File: config.mk
export PLATFORM = ihp-sg13g2
export DESIGN_NAME = poly_mod_sub_ctrl_flat
export DESIGN_NICKNAME = d
export VERILOG_FILES = /design/src/rtl/fhe_acc_pkg.sv /design/src/rtl/poly_mod_sub_ctrl_if.sv /design/src/rtl/mod_sub.sv /design/src/rtl/poly_mod_sub_ctrl.sv /design/src/flat_wrapper.sv
export SDC_FILE = /design/constraint.sdc
export NUM_CORES = 1
export LEC_CHECK = 0
export ABC_AREA = 1
export ABC_CLOCK_PERIOD_IN_PS = 8700
export BUFFER_PORTS_ARGS = -buffer_cell sg13g2_buf_2
export CAP_MARGIN = 15
export CORE_MARGIN = 24
export CORE_UTILIZATION = 45
export DETAILED_ROUTE_END_ITERATION = 8
export GPL_ROUTABILITY_DRIVEN = 0
export PLACE_DENSITY_LB_ADDON = 0.1
export SYNTH_ARGS = -nofsm -noshare
export SYNTH_HDL_FRONTEND = slang
export SYNTH_SLANG_ARGS = --single-unit
File: constraint.sdc
create_clock -name clk -period 8.7 [get_ports clk]
set_clock_uncertainty 0.1 [all_clocks]
set_input_delay 1.74 -clock clk [delete_from_list [all_inputs] [get_ports clk]]
set_output_delay 1.74 -clock clk [all_outputs]
set_load 0.01 [all_outputs]
File: src/rtl/fhe_acc_pkg.sv
// Shared types for the FHE accelerator controllers that sequence polynomial
// operations between the command decoder and the coefficient BRAM banks.
`ifndef BIT_WIDTH
`define BIT_WIDTH 32
`endif

package fhe_acc_pkg;

  typedef enum logic [1:0] {
    IDLE,
    ISSUE,
    DRAIN,
    FIN
  } ctrl_state_e;

endpackage

File: src/rtl/poly_mod_sub_ctrl_if.sv
// Command and BRAM-side signals of the polynomial subtraction controller.
// The slave side is the controller; the master side is the decoder/RAM fabric.
interface poly_mod_sub_ctrl_if #(
  parameter int N_LOG = 10,
  parameter int BW    = `BIT_WIDTH
);
  logic             start;
  logic [BW-1:0]    q_in;
  logic             busy;
  logic             done;
  logic [N_LOG-1:0] rd_addr;
  logic             rd_en;
  logic [BW-1:0]    a_rdata;
  logic [BW-1:0]    b_rdata;
  logic [N_LOG-1:0] wr_addr;
  logic             wr_en;
  logic [BW-1:0]    wr_data;

  modport master (
    output start, q_in, a_rdata, b_rdata,
    input  busy, done, rd_addr, rd_en, wr_addr, wr_en, wr_data
  );

  modport slave (
    input  start, q_in, a_rdata, b_rdata,
    output busy, done, rd_addr, rd_en, wr_addr, wr_en, wr_data
  );
endinterface

File: src/rtl/mod_sub.sv
// Combinational modular subtraction r = (a - b) mod q for operands already in [0, q).
module mod_sub #(
  parameter int BW = `BIT_WIDTH
) (
  input  logic [BW-1:0] a,
  input  logic [BW-1:0] b,
  input  logic [BW-1:0] q,
  output logic [BW-1:0] r
);

  // A negative difference lies in (-q, 0); adding q in BW-bit arithmetic lands
  // exactly in [0, q) because the carry out of the sign bit is discarded.
  function automatic logic [BW-1:0] wrap_mod(input logic signed [BW:0] d,
                                             input logic [BW-1:0]     m);
    return d[BW] ? d[BW-1:0] + m : d[BW-1:0];
  endfunction

  logic signed [BW:0] diff;

  assign diff = $signed({1'b0, a}) - $signed({1'b0, b});
  assign r    = wrap_mod(diff, q);

endmodule

File: src/rtl/poly_mod_sub_ctrl.sv
// Streams A and B through one mod_sub, one coefficient per cycle, and writes
// (A - B) mod q back to the result bank, pulsing done after the last write.
module poly_mod_sub_ctrl
  import fhe_acc_pkg::*;
#(
  parameter int N_LOG  = 10,
  parameter int RD_LAT = 2
) (
  input logic               clk,
  input logic               rstn,
  poly_mod_sub_ctrl_if.slave bus
);

  localparam int BW = `BIT_WIDTH;
  localparam logic [N_LOG-1:0] LAST_ADDR = '1;

  ctrl_state_e      state_q, state_d;
  logic [N_LOG:0]   cnt_q, cnt_d;
  logic [BW-1:0]    q_lat_q, q_lat_d;
  logic             busy_q, busy_d;
  logic             done_q, done_d;
  logic             rd_en_q, rd_en_d;
  logic [N_LOG-1:0] rd_addr_q, rd_addr_d;
  logic             wr_en_q, wr_en_d;
  logic [N_LOG-1:0] wr_addr_q, wr_addr_d;
  logic [BW-1:0]    wr_data_q, wr_data_d;
  logic [BW-1:0]    sub_res;

  logic             dl_vld_q  [RD_LAT];
  logic             dl_vld_d  [RD_LAT];
  logic [N_LOG-1:0] dl_addr_q [RD_LAT];
  logic [N_LOG-1:0] dl_addr_d [RD_LAT];

  mod_sub #(.BW(BW)) u_mod_sub (
    .a (bus.a_rdata),
    .b (bus.b_rdata),
    .q (q_lat_q),
    .r (sub_res)
  );

  // Read-tag delay line: the last stage lines up with the RAM data.
  for (genvar i = 0; i < RD_LAT; i++) begin : g_dl
    if (i == 0) begin : g_head
      assign dl_vld_d[i]  = rd_en_q;
      assign dl_addr_d[i] = rd_addr_q;
    end else begin : g_tail
      assign dl_vld_d[i]  = dl_vld_q[i-1];
      assign dl_addr_d[i] = dl_addr_q[i-1];
    end
  end

  always_comb begin
    state_d   = state_q;
    cnt_d     = cnt_q;
    q_lat_d   = q_lat_q;
    busy_d    = busy_q;
    done_d    = 1'b0;
    rd_en_d   = 1'b0;
    rd_addr_d = rd_addr_q;
    case (state_q)
      IDLE: begin
        // Address 0 is issued on the accepting edge, so the counter holds
        // the number of reads already issued.
        if (bus.start) begin
          state_d   = ISSUE;
          q_lat_d   = bus.q_in;
          busy_d    = 1'b1;
          rd_en_d   = 1'b1;
          rd_addr_d = '0;
          cnt_d     = {{N_LOG{1'b0}}, 1'b1};
        end
      end
      ISSUE: begin
        if (cnt_q[N_LOG]) begin
          state_d = DRAIN;
        end else begin
          rd_en_d   = 1'b1;
          rd_addr_d = cnt_q[N_LOG-1:0];
          cnt_d     = cnt_q + 1'b1;
        end
      end
      DRAIN: begin
        if (wr_en_q && (wr_addr_q == LAST_ADDR)) begin
          state_d = FIN;
          done_d  = 1'b1;
        end
      end
      FIN: begin
        state_d = IDLE;
        busy_d  = 1'b0;
      end
      default: state_d = IDLE;
    endcase

    wr_en_d   = dl_vld_q[RD_LAT-1];
    wr_addr_d = dl_vld_q[RD_LAT-1] ? dl_addr_q[RD_LAT-1] : wr_addr_q;
    wr_data_d = dl_vld_q[RD_LAT-1] ? sub_res : wr_data_q;
  end

  always_ff @(posedge clk) begin
    if (!rstn) begin
      state_q   <= IDLE;
      cnt_q     <= '0;
      q_lat_q   <= '0;
      busy_q    <= 1'b0;
      done_q    <= 1'b0;
      rd_en_q   <= 1'b0;
      rd_addr_q <= '0;
      wr_en_q   <= 1'b0;
      wr_addr_q <= '0;
      wr_data_q <= '0;
      dl_vld_q  <= '{default: 1'b0};
      dl_addr_q <= '{default: '0};
    end else begin
      state_q   <= state_d;
      cnt_q     <= cnt_d;
      q_lat_q   <= q_lat_d;
      busy_q    <= busy_d;
      done_q    <= done_d;
      rd_en_q   <= rd_en_d;
      rd_addr_q <= rd_addr_d;
      wr_en_q   <= wr_en_d;
      wr_addr_q <= wr_addr_d;
      wr_data_q <= wr_data_d;
      dl_vld_q  <= dl_vld_d;
      dl_addr_q <= dl_addr_d;
    end
  end

  assign bus.busy    = busy_q;
  assign bus.done    = done_q;
  assign bus.rd_en   = rd_en_q;
  assign bus.rd_addr = rd_addr_q;
  assign bus.wr_en   = wr_en_q;
  assign bus.wr_addr = wr_addr_q;
  assign bus.wr_data = wr_data_q;

endmodule
File: src/flat_wrapper.sv
// flat-port wrapper written by rule: the top's interface ports become plain ports
module poly_mod_sub_ctrl_flat import fhe_acc_pkg::*;
#(
  parameter int N_LOG  = 10,
  parameter int RD_LAT = 2
)
  (clk, rstn, bus_start, bus_q_in, bus_a_rdata, bus_b_rdata, bus_busy, bus_done, bus_rd_addr, bus_rd_en, bus_wr_addr, bus_wr_en, bus_wr_data);
  poly_mod_sub_ctrl_if #(.N_LOG(N_LOG)) bus_i ();
  input logic clk;
  input logic rstn;
  input wire logic [$bits(bus_i.start)-1:0] bus_start;
  input wire logic [$bits(bus_i.q_in)-1:0] bus_q_in;
  input wire logic [$bits(bus_i.a_rdata)-1:0] bus_a_rdata;
  input wire logic [$bits(bus_i.b_rdata)-1:0] bus_b_rdata;
  output wire logic [$bits(bus_i.busy)-1:0] bus_busy;
  output wire logic [$bits(bus_i.done)-1:0] bus_done;
  output wire logic [$bits(bus_i.rd_addr)-1:0] bus_rd_addr;
  output wire logic [$bits(bus_i.rd_en)-1:0] bus_rd_en;
  output wire logic [$bits(bus_i.wr_addr)-1:0] bus_wr_addr;
  output wire logic [$bits(bus_i.wr_en)-1:0] bus_wr_en;
  output wire logic [$bits(bus_i.wr_data)-1:0] bus_wr_data;
  assign bus_i.start = bus_start;
  assign bus_i.q_in = bus_q_in;
  assign bus_i.a_rdata = bus_a_rdata;
  assign bus_i.b_rdata = bus_b_rdata;
  assign bus_busy = bus_i.busy;
  assign bus_done = bus_i.done;
  assign bus_rd_addr = bus_i.rd_addr;
  assign bus_rd_en = bus_i.rd_en;
  assign bus_wr_addr = bus_i.wr_addr;
  assign bus_wr_en = bus_i.wr_en;
  assign bus_wr_data = bus_i.wr_data;
  poly_mod_sub_ctrl #(.N_LOG(N_LOG), .RD_LAT(RD_LAT)) u_core (.clk(clk), .rstn(rstn), .bus(bus_i));
endmodule
File: ihp-sg13g2_excerpts/config.mk
# From ihp-sg13g2/config.mk (excerpt)
# The design's config.mk overrides what is set with ?=.
export DONT_USE_CELLS += \
sg13g2_lgcp_1 \
sg13g2_sighold \
sg13g2_slgcp_1 \
sg13g2_dfrbp_2
export CORE_MARGIN ?= 17.5
export PLACE_DENSITY ?= 0.65
export MIN_ROUTING_LAYER    ?= Metal2
export MAX_ROUTING_LAYER    ?= Metal5
File: ihp-sg13g2_excerpts/tech.lef
# From ihp-sg13g2/lef/sg13g2_tech.lef (excerpt)
LAYER Metal1
  TYPE ROUTING ;
  DIRECTION HORIZONTAL ;
  PITCH 0.42 ;
  WIDTH 0.16 ;
END Metal1
LAYER Metal2
  TYPE ROUTING ;
  DIRECTION VERTICAL ;
  PITCH 0.48 ;
  WIDTH 0.20 ;
END Metal2
LAYER Metal3
  TYPE ROUTING ;
  DIRECTION HORIZONTAL ;
  PITCH 0.42 ;
  WIDTH 0.20 ;
END Metal3
LAYER Metal4
  TYPE ROUTING ;
  DIRECTION VERTICAL ;
  PITCH 0.48 ;
  WIDTH 0.20 ;
END Metal4
LAYER Metal5
  TYPE ROUTING ;
  DIRECTION HORIZONTAL ;
  PITCH 0.42 ;
  WIDTH 0.20 ;
END Metal5
# From ihp-sg13g2/lef/sg13g2_stdcell.lef (excerpt)
SITE CoreSite
  CLASS CORE ;
  SIZE 0.48 BY 3.78 ;
END CoreSite
File: ihp-sg13g2_excerpts/setRC.tcl
# From ihp-sg13g2/setRC.tcl (excerpt)
# Resistance in kohm and capacitance in pF, per um of wire. Final timing uses extracted values instead.
set_layer_rc -layer Metal2 -resistance 2.53519E-03 -capacitance 1.69121E-04
set_layer_rc -layer Metal3 -resistance 1.54329E-03 -capacitance 1.82832E-04
set_layer_rc -layer Metal4 -resistance 6.31424E-04 -capacitance 1.66454E-04
set_layer_rc -layer Metal5 -resistance 6.84051E-04 -capacitance 8.57431E-05
set_wire_rc -signal -resistance 2.07259E-03 -capacitance 1.73072E-04
set_wire_rc -clock -resistance 2.48603E-03 -capacitance 1.44812E-04
File: ihp-sg13g2_excerpts/cells.lib
/* An excerpt, not the whole library; the values are those that the flow read. It holds, for a
   selection of cell families, the type with the most instances after synthesis (run 1). Some cells
   of the worst setup path after layout (run 1) are included. Some of that path's arcs have their
   delay table, with only the index points near the path's slews and loads. Where several tables fit
   an arc's edges, the slowest sets its delay; tables that set no delay on this path are left out.
   Other cells, attributes and tables are omitted. */
/* ihp-sg13g2/lib/sg13g2_stdcell_typ_1p20V_25C.lib */
library (sg13g2_stdcell_typ_1p20V_25C) {
  delay_model : table_lookup;
  capacitive_load_unit (1,pf);
  leakage_power_unit : "1pW";
  time_unit : "1ns";
  voltage_unit : "1V";
  nom_temperature : 25;
  nom_voltage : 1.2;
  operating_conditions (sg13g2_stdcell_typ_1p20V_25C) {
    process : 1;
    temperature : 25;
    voltage : 1.2;
  }
  lu_table_template (TIMING_DELAY_7x7ds1) {
    variable_1 : input_net_transition;
    variable_2 : total_output_net_capacitance;
  }
  cell (sg13g2_a21oi_1) {
    area : 9.072;
    cell_leakage_power : 114.477;
    pin (Y) {
      direction : "output";
      function : "!((A1*A2)+B1)";
      timing () {
        related_pin : "A1";
        timing_sense : negative_unate;
        timing_type : combinational;
        cell_fall (TIMING_DELAY_7x7ds1) {
          index_1 ("0.0186, 0.0966, 0.174");
          index_2 ("0.001, 0.0234");
          values ( \
            "0.0394872, 0.134277", \
            "0.0686326, 0.176287", \
            "0.0868663, 0.213236" \
          );
        }
      }
    }
    pin (A1) {
      direction : "input";
      capacitance : 0.00301392;
      rise_capacitance : 0.00298592;
      fall_capacitance : 0.00304192;
    }
    pin (A2) {
      direction : "input";
      capacitance : 0.00304949;
      rise_capacitance : 0.00309582;
      fall_capacitance : 0.00300316;
    }
    pin (B1) {
      direction : "input";
      capacitance : 0.00287829;
      rise_capacitance : 0.0029488;
      fall_capacitance : 0.00280779;
    }
  }
  cell (sg13g2_buf_1) {
    area : 7.2576;
    pin (X) {
      direction : "output";
      function : "A";
      timing () {
        related_pin : "A";
        timing_sense : positive_unate;
        timing_type : combinational;
        cell_rise (TIMING_DELAY_7x7ds1) {
          index_1 ("0.0186, 0.0966, 0.174, 0.3294");
          index_2 ("0.001, 0.0234, 0.039");
          values ( \
            "0.0497009, 0.115315, 0.158891", \
            "0.0829743, 0.149228, 0.192875", \
            "0.103788, 0.170779, 0.214343", \
            "0.132908, 0.202704, 0.246186" \
          );
        }
      }
    }
    pin (A) {
      direction : "input";
      capacitance : 0.00226339;
      rise_capacitance : 0.00229273;
      fall_capacitance : 0.00223405;
    }
  }
  cell (sg13g2_inv_1) {
    area : 5.4432;
    cell_leakage_power : 63.0032;
    pin (Y) {
      direction : "output";
      function : "!(A)";
    }
    pin (A) {
      direction : "input";
      capacitance : 0.00286745;
      rise_capacitance : 0.0029192;
      fall_capacitance : 0.00281571;
    }
  }
  cell (sg13g2_nand2_1) {
    area : 7.2576;
    cell_leakage_power : 81.2456;
    pin (Y) {
      direction : "output";
      function : "!(A*B)";
    }
    pin (A) {
      direction : "input";
      capacitance : 0.00288593;
      rise_capacitance : 0.00292764;
      fall_capacitance : 0.00284422;
    }
    pin (B) {
      direction : "input";
      capacitance : 0.00297812;
      rise_capacitance : 0.00309603;
      fall_capacitance : 0.0028602;
    }
  }
  cell (sg13g2_nand3_1) {
    area : 9.072;
    pin (Y) {
      direction : "output";
      function : "!(A*B*C)";
      timing () {
        related_pin : "A";
        timing_sense : negative_unate;
        timing_type : combinational;
        cell_rise (TIMING_DELAY_7x7ds1) {
          index_1 ("0.0186, 0.0966, 0.174");
          index_2 ("0.001, 0.0234, 0.039");
          values ( \
            "0.0256186, 0.0893872, 0.132626", \
            "0.0492942, 0.132368, 0.176997", \
            "0.0610425, 0.166523, 0.216295" \
          );
        }
      }
    }
    pin (A) {
      direction : "input";
      capacitance : 0.00287977;
      rise_capacitance : 0.00291574;
      fall_capacitance : 0.0028438;
    }
    pin (B) {
      direction : "input";
      capacitance : 0.00300949;
      rise_capacitance : 0.00311491;
      fall_capacitance : 0.00290407;
    }
    pin (C) {
      direction : "input";
      capacitance : 0.00297917;
      rise_capacitance : 0.00310025;
      fall_capacitance : 0.00285809;
    }
  }
  cell (sg13g2_nor2b_2) {
    area : 12.7008;
    pin (Y) {
      direction : "output";
      function : "!(A+!B_N)";
      timing () {
        related_pin : "A";
        timing_sense : negative_unate;
        timing_type : combinational;
        cell_fall (TIMING_DELAY_7x7ds1) {
          index_1 ("0.0186, 0.0966");
          index_2 ("0.001, 0.0468");
          values ( \
            "0.0200522, 0.0762119", \
            "0.0392955, 0.122412" \
          );
        }
      }
    }
    pin (A) {
      direction : "input";
      capacitance : 0.00567165;
      rise_capacitance : 0.00582798;
      fall_capacitance : 0.00551533;
    }
    pin (B_N) {
      direction : "input";
      capacitance : 0.00268047;
      rise_capacitance : 0.00272502;
      fall_capacitance : 0.00263592;
    }
  }
  cell (sg13g2_o21ai_1) {
    area : 9.072;
    pin (Y) {
      direction : "output";
      function : "!((A1+A2)*B1)";
      timing () {
        related_pin : "B1";
        timing_sense : negative_unate;
        timing_type : combinational;
        when : "(!A1 * A2)";
        cell_rise (TIMING_DELAY_7x7ds1) {
          index_1 ("0.0186, 0.0966, 0.174");
          index_2 ("0.001, 0.0234");
          values ( \
            "0.0262113, 0.103863", \
            "0.049992, 0.147256", \
            "0.0625123, 0.18345" \
          );
        }
      }
    }
    pin (A1) {
      direction : "input";
      capacitance : 0.00337155;
      rise_capacitance : 0.00346418;
      fall_capacitance : 0.00327892;
    }
    pin (A2) {
      direction : "input";
      capacitance : 0.0033406;
      rise_capacitance : 0.00352754;
      fall_capacitance : 0.00315366;
    }
    pin (B1) {
      direction : "input";
      capacitance : 0.00320963;
      rise_capacitance : 0.00329962;
      fall_capacitance : 0.00311964;
    }
  }
  cell (sg13g2_xnor2_1) {
    area : 14.5152;
    pin (Y) {
      direction : "output";
      function : "!(A^B)";
      timing () {
        related_pin : "A";
        timing_sense : non_unate;
        timing_type : combinational;
        cell_rise (TIMING_DELAY_7x7ds1) {
          index_1 ("0.0186, 0.0966");
          index_2 ("0.001, 0.0234");
          values ( \
            "0.0543961, 0.186415", \
            "0.0819378, 0.218583" \
          );
        }
      }
    }
    pin (A) {
      direction : "input";
      capacitance : 0.00562179;
      rise_capacitance : 0.00565498;
      fall_capacitance : 0.0055886;
    }
    pin (B) {
      direction : "input";
      capacitance : 0.00508831;
      rise_capacitance : 0.00510961;
      fall_capacitance : 0.00506701;
    }
  }
}
## The excerpt's cells in the synthesized netlist (run 1)

Cells by type:

| cell type | count | area of all instances (µm²) |
|---|---|---|
| nand2_1 | 157 | 1,139.4 |
| inv_1 | 148 | 805.6 |
| a21oi_1 | 139 | 1,261.0 |
| o21ai_1 | 94 | 852.8 |
| nand3_1 | 48 | 435.5 |
| xnor2_1 | 46 | 667.7 |
| buf_1 | 40 | 290.3 |
| nor2b_2 | 4 | 50.8 |
| other types (24) | 412 | 8,820.5 |
| total | 1,088 | 14,323.6 |

## Worst setup path after layout (run 1), arc by arc

Extracted parasitics: loads include the wires, and delays are computed at the effective capacitance, not at the whole load.

- Kind: input-to-reg
- Input arrival: 1.7400 ns

Arcs:

| cell type | pins | edge in and out | input wire delay (ns) | input slew (ns) | fanout | output load (pF) | cell delay (ns) | arrival at the output (ns) |
|---|---|---|---|---|---|---|---|---|
| buf_2 | A->X | fall->fall | 0.0000 | 0.0001 | 2 | 0.0089 | 0.0629 | 1.8030 |
| xnor2_1 | A->Y | fall->rise | 0.0000 | 0.0257 | 2 | 0.0099 | 0.1092 | 1.9123 |
| nor2b_2 | B_N->Y | rise->rise | 0.0001 | 0.1078 | 1 | 0.0069 | 0.1376 | 2.0500 |
| nor2b_2 | A->Y | rise->fall | 0.0001 | 0.0518 | 3 | 0.0234 | 0.0609 | 2.1109 |
| nand2_2 | A->Y | fall->rise | 0.0008 | 0.0521 | 2 | 0.0070 | 0.0384 | 2.1500 |
| nand3_1 | A->Y | rise->fall | 0.0000 | 0.0393 | 2 | 0.0102 | 0.1077 | 2.2577 |
| nand2_2 | A->Y | fall->rise | 0.0001 | 0.1056 | 2 | 0.0130 | 0.0643 | 2.3221 |
| nand2_2 | A->Y | rise->fall | 0.0001 | 0.0507 | 1 | 0.0069 | 0.0504 | 2.3725 |
| nand2_2 | A->Y | fall->rise | 0.0000 | 0.0386 | 2 | 0.0236 | 0.0607 | 2.4332 |
| nand2_2 | A->Y | rise->fall | 0.0007 | 0.0680 | 3 | 0.0164 | 0.0791 | 2.5130 |
| nand2_2 | A->Y | fall->rise | 0.0001 | 0.0700 | 2 | 0.0100 | 0.0487 | 2.5619 |
| nand2_2 | A->Y | rise->fall | 0.0000 | 0.0430 | 1 | 0.0064 | 0.0468 | 2.6087 |
| (+18 left out) | -- | -- | -- | -- | -- | -- | -- | -- |
| nand3_1 | A->Y | fall->rise | 0.0002 | 0.1330 | 2 | 0.0076 | 0.0826 | 4.0706 |
| nand3_1 | A->Y | rise->fall | 0.0000 | 0.0636 | 2 | 0.0076 | 0.1006 | 4.1711 |
| nand2_1 | A->Y | fall->rise | 0.0000 | 0.0890 | 1 | 0.0071 | 0.0643 | 4.2355 |
| nand2_2 | A->Y | rise->fall | 0.0001 | 0.0501 | 2 | 0.0115 | 0.0612 | 4.2967 |
| o21ai_1 | A2->Y | fall->rise | 0.0002 | 0.0495 | 1 | 0.0062 | 0.1076 | 4.4044 |
| nand2_2 | A->Y | rise->fall | 0.0000 | 0.0979 | 6 | 0.0386 | 0.1482 | 4.5526 |
| inv_4 | A->Y | fall->rise | 0.0009 | 0.1345 | 6 | 0.0220 | 0.0591 | 4.6125 |
| buf_1 | A->X | rise->rise | 0.0003 | 0.0471 | 8 | 0.0379 | 0.1679 | 4.7807 |
| buf_1 | A->X | rise->rise | 0.0008 | 0.1598 | 8 | 0.0380 | 0.2073 | 4.9888 |
| a21oi_1 | A1->Y | rise->fall | 0.0008 | 0.1607 | 1 | 0.0049 | 0.1052 | 5.0947 |
| o21ai_1 | B1->Y | fall->rise | 0.0000 | 0.0711 | 1 | 0.0046 | 0.0568 | 5.1516 |
| a21oi_1 | A1->Y | rise->fall | 0.0000 | 0.0882 | 1 | 0.0030 | 0.0748 | 5.2264 |

- Arrival time: 5.2264 ns
- Required time: 8.8377 ns
- Path slack: 3.6112 ns

==> results of run 1 <==
[critical path, delay by kind of cell]
| family | cells | cell delay [ns] |
|---|---|---|
| buffers and inverters | 4 | 0.50 |
| xor gates and xnor gates | 1 | 0.11 |
| AOI/OAI and AO/OA | 4 | 0.35 |
| and+or+nand+nor | 33 | 2.53 |
[per-stage QoR]
step           power, mW  area [um^2]  hold slack (ns)  utilization [%]
4_1_cts             2.11        18100            0.150             58.4
3_3_place_gp        1.33        16600            0.144             53.5
2_1_floorplan       1.23        15200            0.141                -
6_report            2.10        18100            0.151             58.4
5_1_grt             2.20        18100            0.154             58.4
3_5_place_dp        1.34        16600            0.146             53.5
[state kept, by name (all words and copies together) (netlist names)]
signal / count
u_core.dl_addr_q: 10
u_core.bus.rd_en: 1
u_core.dl_vld_d: 1
u_core.cnt_q: 11
u_core.bus.wr_en: 1
u_core.dl_addr_d: 10
u_core.bus.done: 1
u_core.q_lat_q: 32
u_core.bus.rd_addr: 10
u_core.state_q: 2
u_core.bus.wr_data: 32
u_core.bus.busy: 1
u_core.bus.wr_addr: 10
u_core.wr_en_d: 1
[power breakdown]
group | internal, mW | switching (mW)
Clock | 0.545 | 0.217
Sequential | 0.874 | 0.0227
Combinational | 0.169 | 0.268
[layer usage]
layer | GRT usage [%] | up-vias
Metal1 | - | 4127
Metal5 | 0 | -
Metal3 | 12.5 | 40
Metal2 | 18.3 | 3021
Metal4 | 0 | 0
[cells in the final DEF (no fill, tap or decap), types with 30 or more instances in the layout]
master	instances
xnor2_1	46
inv_1	153
nand2_2	52
buf_1	53
nor2_1	84
nand3_1	48
a21oi_1	139
buf_8	33
o21ai_1	94
tiehi	123
buf_2	154
dfrbpq_1	123
nand2_1	157
nand2b_1	51
a22oi_1	30
[layout make-up]
class                      count  area [um^2]  area share (%)
clock buffer                  49         1500            8.31
clock inverter                 5         27.2           0.150
inverter                     152          842            4.65
multi-input combinational    763         7020            38.8
sequential                   123         6030            33.3
tie                          123          893            4.93
timing repair buffer         207         1780            9.85
[how the worst max path moves through the flow]
stage              startpoint                     end  slack [ns]  cells past startpoint
2_1_floorplan  bus_b_rdata[2]  u_core.bus.wr_data[31]        4.01                     43
4_1_cts        bus_b_rdata[2]  u_core.bus.wr_data[10]        3.62                     42
5_1_grt        bus_b_rdata[2]  u_core.bus.wr_data[10]        3.18                     42
3_3_place_gp   bus_b_rdata[2]  u_core.bus.wr_data[10]        3.38                     42
3_5_place_dp   bus_b_rdata[2]  u_core.bus.wr_data[11]        3.24                     42
6_report       bus_b_rdata[2]  u_core.bus.wr_data[11]        3.61                     42
[cells by family (layout without fill, tap and decap cells)]
| family | after synthesis | in the layout | share of synthesized area [%] |
|---|---|---|---|
| and+or+nand+nor | 435 | 435 | 25.4 |
| AOI/OAI and AO/OA | 270 | 270 | 17.7 |
| buffers and inverters | 201 | 413 | 8.89 |
| DFF | 123 | 123 | 42.1 |
| xor gates and xnor gates | 58 | 58 | 5.88 |
| other | 1 | 123 | 0.0507 |
==> out/metrics.yaml, run 1 <==
r2r_start: "u_core.q_lat_q[0]"
status: "finished with violations"
coreArea_mm2: 0.0310
wl_metal2_um: 15500
grt_antenna_before_repair: 0
grt_pass1_wl_um: 45300
die_h_um: 226
reg2reg_depth: 42
hold_start: "u_core.dl_addr_d[8]"
fmax_mhz: 197
n_antenna_cell: 0
die_width_um: 226
synth_commonest_cells: "nand2_1, inv_1, a21oi_1, dfrbpq_1, o21ai_1"
clk_pin_slew_ns: 0.02
ir_drop_mv: 1.79
drtIter0Drc: 246
cts_setup_buffers: 0
cts_buffer_depth: 3
synth_top_area_cell: "dfrbpq_1"
cp_max_fo: 8
grt_overflow: 0
synth_seq_cells: 123
portBuffers: 154
end_kind: "register"
synth_top_area_share_pct: 42.1
grt_start_max_net_pins: 17
wl_metal4_um: 601
startpoint_type: "primary input"
tap_cells: 0
drc: 0
pre_cts_slack_ns: 3.24
netlist_area_mm2: 0.0143
crit_path_frequent_cell: "nand2_2"
synthCells: 1088
insertion_delay_ns: 0.36
ant_nets: 0
r2r-end: "u_core.bus.wr_data[31]"
final-max-slew-violation-count: 0
max_stage_delay_ns: 0.21
htree_levels: 5
drtPass1Iterations: 4
drive_gt1_share_pct: 19.0
fin_crit_sh_pct: 58.5
cts_root_buf: "buf_8"
final_cells: 1422
hold_class: "register to register"
area_growth_pct: 26.3
num-nets-final: 1518
setup_viol: 0
worstHoldEndpoint: "u_core.dl_addr_q[8]"
worst_slack_ns: 3.61
violations: "max-fanout violations"
dieArea_mm2: 0.0513
critPathKind: "primary input to register"
power_density_mw_per_mm2: 116
numPlacedInstances: 1368
cts_tree: "built"
netlist-cell-type-count: 32
route.vias.total: 7188
synth.most_common_cell: "nand2_1"
avgViaCountPerCell: 5.05
boundaryPins: 155
cts_buffers: 49
max_slew_margin_pct: 86.6
metal3_length_um: 12800
required_ns: 8.84
syn_area_per_cell_um2: 13.2
worstPathArrival_ns: 5.23
yosysWarnings: 1
hold_viol_final: 0
highest_layer: "Metal4"
yosys_most_used_dff: "dfrbpq_1"
max-cap-violations: 0
ys_seq_area_share_pct: 42.1
fanout_violations: 1
cts_num_sinks: 123
routed_wl_um: 28900
fin_tns_setup_ns: 0
nFillCells: 1795
synth_area_leaders: "dfrbpq_1, a21oi_1, nand2_1, o21ai_1, inv_1"
rsz0062_at_grt: "no"
grt_pass1_vias: 7510
row_count: 46
reg2reg_setup_slack_ns: 5.36
hold_buffers: 0
start_util_pct: 46.3
p_leak_nw: 893
finalCriticalPeriod_ns: 5.09
cts_resized: 0
grtUsageTotal_pct: 7.56
wl_per_cell_um: 20.3
dp_hpwl_um: 23700
worst_pin_slew_ns: 0.337
holdPathStages: 2
crit_slowest_cell: "buf_1"
(Power assumes the default switching activity.)
==> run 2, diff against run 1 <==
Settings changed: ABC_CLOCK_PERIOD_IN_PS 8700 to 4500.
Clock period 8.7 ns to 4.5 ns, I/O delays scaled along.
==> run 2 against run 1 <==
Net effect:
- the run still ends with max-fanout violations unresolved
- clock power is 94% higher
- first-iteration DRC count fell by 18%
- clock-buffer cell count is the same
- hold slack improved by 0.0012 ns
- combinational power increased by 95%
- critical path depth is 2 higher
- routed wire length up 2.2%
- register-to-register slack lost 4.1 ns
- core utilization grew 0.23 points
- setup slack worse by 3.1 ns
- sequential cell count stayed put
- non-clock buffer count increased by 6
- critical path type unchanged
- largest power group unchanged
==> out/metrics.yaml, run 2 (synthesized netlist as in run 1, its figures left out) <==
required_ns: 4.65
cts_buffers: 49
routed_wl_um: 29600
drtIter0Drc: 202
row_count: 46
area_growth_pct: 26.8
fin_tns_setup_ns: 0
htree_levels: 5
portBuffers: 154
grt_start_max_net_pins: 17
cts_buffer_depth: 3
cts_resized: 0
grt_pass1_wl_um: 46400
wl_per_cell_um: 20.7
hold_class: "register to register"
placedInstanceArea_mm2: 0.0166
die_width_um: 226
p_sw_share_pct: 24.2
worstSetupStartpoint: "bus_b_rdata[2]"
boundaryPins: 155
pwr-share-clk_pct: 36.4
wl_metal2_um: 16000
cts_root_buf: "buf_8"
grtUsageTotal_pct: 7.74
pre_cts_slack_ns: 0.102
power_frac_comb_pct: 21.0
grt_antenna_before_repair: 0
dp_hpwl_um: 24100
violations: "max-fanout violations"
crit_path_frequent_cell: "nand2_2"
reg2reg_setup_slack_ns: 1.22
start_util_pct: 46.3
coreArea_mm2: 0.0310
drtPass1Iterations: 4
max-cap-violations: 0
clk_pin_slew_ns: 0.02
p_total_mw: 4.06
power_density_mw_per_mm2: 224
ant_nets: 0
layout_common_cells: "nand2_1, buf_2, inv_1"
hold_buffers: 0
status: "finished with violations"
fmax_mhz: 248
drc: 0
critPathCapture: "u_core.bus.wr_data[31]"
insertion_delay_ns: 0.37
hold_viol_final: 0
cts_setup_buffers: 0
crit_slowest_cell: "nor2b_2"
max_slew_margin_pct: 89.2
fanout_violations: 1
metal3_length_um: 13200
critPathKind: "primary input to register"
worstPathArrival_ns: 4.18
worst_pin_slew_ns: 0.270
die_h_um: 226
r2r_start: "u_core.q_lat_q[0]"
final-max-slew-violation-count: 0
avgViaCountPerCell: 5.12
wl_metal4_um: 276
grt_pass1_vias: 7641
critPathTopFamily: "simple AND/OR/NAND/NOR gates"
reg2reg_depth: 42
startpoint_type: "primary input"
path_buf_inv: 1
cp.depth: 44
max_stage_delay_ns: 0.14
p_sw_mw: 0.985
fin_crit_sh_pct: 89.7
internal_power_mw: 3.08
end_kind: "register"
cts_tree: "built"
dieArea_mm2: 0.0513
worst_slack_ns: 0.465
num-nets-final: 1524
r2r-end: "u_core.bus.wr_data[31]"
power_frac_seq_pct: 42.6
drive_gt1_share_pct: 19.3
finalCriticalPeriod_ns: 4.03
nFillCells: 1795
cp_max_fo: 4
tap_cells: 0
grt_overflow: 0
setup_viol: 0
n_antenna_cell: 0
rsz0062_at_grt: "no"
route.vias.total: 7310
p_leak_nw: 890
postLayoutCellArea_mm2: 0.0182
ir_drop_mv: 6.94
cts_num_sinks: 123
==> run 2: cell count changes in the layout (fill, tap and decap cells not counted), sizes merged <==
cell / before / now
buf: 256 / 262
==> run 2: area by class of cell <==
cell class	count	area, um^2	area share, %
multi-input combinational	763	7020	38.6
sequential	123	6030	33.2
timing repair buffer	213	1850	10.2
clock buffer	49	1500	8.28
tie	123	893	4.91
inverter	152	842	4.63
clock inverter	5	27.2	0.150
==> run 2: metrics by stage <==
| step | cells | utilization [%] | hold slack (ns) |
|---|---|---|---|
| 3_5_place_dp | 1374 | 53.7 | 0.145 |
| 6_report | 1428 | 58.7 | 0.152 |
| 2_1_floorplan | 1210 | - | 0.141 |
| 4_1_cts | 1428 | 58.7 | 0.149 |
| 5_1_grt | 1428 | 58.7 | 0.158 |
| 3_3_place_gp | 1374 | 53.7 | 0.144 |
==> run 2: worst min path at each step <==
stage | from | endpoint | slack, ns | depth (start not counted)
2_1_floorplan | u_core.dl_addr_d[0] | u_core.dl_addr_q[0] | 0.14 | 2
3_3_place_gp | u_core.dl_vld_d[0] | u_core.wr_en_d | 0.14 | 2
3_5_place_dp | u_core.dl_addr_d[5] | u_core.dl_addr_q[5] | 0.14 | 2
4_1_cts | u_core.dl_addr_d[5] | u_core.dl_addr_q[5] | 0.15 | 2
5_1_grt | u_core.dl_addr_d[7] | u_core.dl_addr_q[7] | 0.16 | 2
6_report | u_core.dl_addr_d[7] | u_core.dl_addr_q[7] | 0.15 | 2
==> run 2: worst min-delay path, delay by kind of cell, from the launching register on <==
family | cells | cell delay, ns
and+or+nand+nor | 1 | 0.03
buffers and inverters | 1 | 0.03
DFF | 1 | 0.16
==> run 2: power groups by stage <==
stage                     Combinational, mW  Sequential, mW  Clock [mW]
after global placement                0.847            1.74           0
after floorplan                       0.629            1.74           0
final                                 0.854            1.73        1.48
after global routing                  0.967            1.74        1.55
after detailed placement              0.855            1.74           0
after CTS                             0.860            1.73        1.49
==> run 2: per-layer routing <==
| metal | share of wire, % | vias up | global-route usage [%] |
|---|---|---|---|
| Metal4 | 0.93 | 0 | 0.137 |
| Metal5 | 0 | - | 0 |
| Metal1 | - | 4137 | - |
| Metal3 | 45 | 43 | 12.9 |
| Metal2 | 54 | 3130 | 18.5 |
==> run 3, diff against run 2 <==
==> constraint.sdc (replaced) <==
create_clock -name clk -period 4.5 [get_ports clk]
set_clock_uncertainty 0.1 [all_clocks]
set_input_delay 0.45 -clock clk [delete_from_list [all_inputs] [get_ports clk]]
set_output_delay 0.45 -clock clk [all_outputs]
set_load 0.01 [all_outputs]
==> run 3 against run 2 <==
Net effect:
- the flow still finishes with violations (max-fanout violations)
- largest power group unchanged
- largest cell class unchanged
- design area decreased by 0.51%
- maximum frequency is 8.7% higher
- power down 0.13%
- setup slack better by 0.32 ns
- register-to-register slack lost 0.05 ns
- cell count is 0.63% lower
- die area did not move
- sequential share of layout area grew 0.17 points
- hold slack lost 0.0022 ns
- sequential power is essentially flat
- combinational power shrank 1%
- critical path depth fell by 2
==> out/metrics.yaml, run 3 (synthesized netlist as in run 1, its figures left out) <==
status: "finished with violations"
violations: "max-fanout violations"
highest_layer: "Metal4"
postLayoutCellArea_mm2: 0.0181
cts_tree: "built"
cts_buffer_depth: 3
power_density_mw_per_mm2: 225
end_kind: "register"
worst_slack_ns: 0.787
metal3_length_um: 13100
fin_crit_sh_pct: 82.5
grt_start_max_net_pins: 17
cts_buffers: 49
p_total_mw: 4.06
wl_metal2_um: 15900
drtPass1Iterations: 4
nFillCells: 1823
final_cells: 1419
worstPathArrival_ns: 3.85
rsz0062_at_grt: "no"
placedInstanceArea_mm2: 0.0165
insertion_delay_ns: 0.37
critPathTopFamily: "simple AND/OR/NAND/NOR gates"
dieArea_mm2: 0.0513
dp_hpwl_um: 23900
die_width_um: 226
finalCriticalPeriod_ns: 3.71
row_count: 46
path_buf_inv: 4
cp_max_fo: 7
boundaryPins: 155
cts_setup_buffers: 0
drtIter0Drc: 238
num-nets-final: 1515
worst_pin_slew_ns: 0.326
fanout_violations: 1
grt_pass1_vias: 7636
crit_slowest_cell: "buf_1"
layout_common_cells: "nand2_1, buf_2, inv_1"
pre_cts_slack_ns: 0.420
coreArea_mm2: 0.0310
numPlacedInstances: 1365
max_stage_delay_ns: 0.17
start_util_pct: 46.3
multi_input_area_mm2: 0.00702
clk_pin_slew_ns: 0.02
ir_drop_mv: 4.64
grt_overflow: 0
register_area_mm2: 0.00603
crit_path_frequent_cell: "nand2_2"
avgViaCountPerCell: 5.12
area_growth_pct: 26.2
wl_per_cell_um: 20.6
grtUsageTotal_pct: 7.67
cts_resized: 0
final-max-slew-violation-count: 0
routed_wl_um: 29200
drive_gt1_share_pct: 19.1
n_antenna_cell: 0
drc: 0
fmax_mhz: 269
wl_metal4_um: 277
hold_viol_final: 0
p_leak_nw: 892
fin_tns_setup_ns: 0
hold_class: "register to register"
hold_buffers: 0
htree_levels: 5
critPathKind: "primary input to register"
max-cap-violations: 0
portBuffers: 154
tap_cells: 0
grt_pass1_wl_um: 46300
mostFrequentLayoutCell: "nand2_1"
route.vias.total: 7267
setup_viol: 0
cts_root_buf: "buf_8"
required_ns: 4.64
die_h_um: 226
max_slew_margin_pct: 87.0
grt_antenna_before_repair: 0
ant_nets: 0
cts_num_sinks: 123
startpoint_type: "primary input"
-- run 3: cell count changes in the layout (fill, tap and decap cells not counted), sizes merged --
| cell | before | now |
|---|---|---|
| buf | 262 | 253 |
-- run 3: worst min-delay path, stage by stage, from the launching register on --
cell	delay, ns
dfrbpq_1	0.16
nand2_1	0.03
inv_1	0.02
-- run 3: stage by stage --
stage                     hold slack, ns  util [%]
after global placement             0.143      53.4
after floorplan                    0.141         -
after CTS                          0.150      58.4
after global routing               0.161      58.4
final                              0.149      58.4
after detailed placement           0.144      53.4
-- run 3: power breakdown --
part	total [mW]	internal, mW	switching (mW)
logic	0.842	0.327	0.515
registers	1.73	1.69	0.0443
clock network	1.48	1.05	0.427
-- run 3: routing by layer --
metal   up-vias  global-route usage, %
Metal1     4114                      -
Metal2     3092                   18.5
Metal3       61                   12.8
Metal4        0                      0
Metal5        -                      0
-- run 3: final cells by class --
type / instances / area share (%)
clock buffers: 49 / 8.32
clock inverters: 5 / 0.151
multi-input cells: 763 / 38.8
flip-flops and latches: 123 / 33.3
inverters: 152 / 4.66
repair buffers: 204 / 9.75
tie cells: 123 / 4.94
-- run 3: worst paths after layout --
check,start,to,slack (ns),depth (start not counted)
setup reg to reg,u_core.q_lat_q[0],u_core.bus.wr_data[31],1.17,42
hold / removal,u_core.dl_vld_d[0],u_core.wr_en_d,0.15,2
hold reg to reg,u_core.dl_vld_d[0],u_core.wr_en_d,0.15,2
setup / recovery,bus_b_rdata[2],u_core.bus.wr_data[23],0.79,42
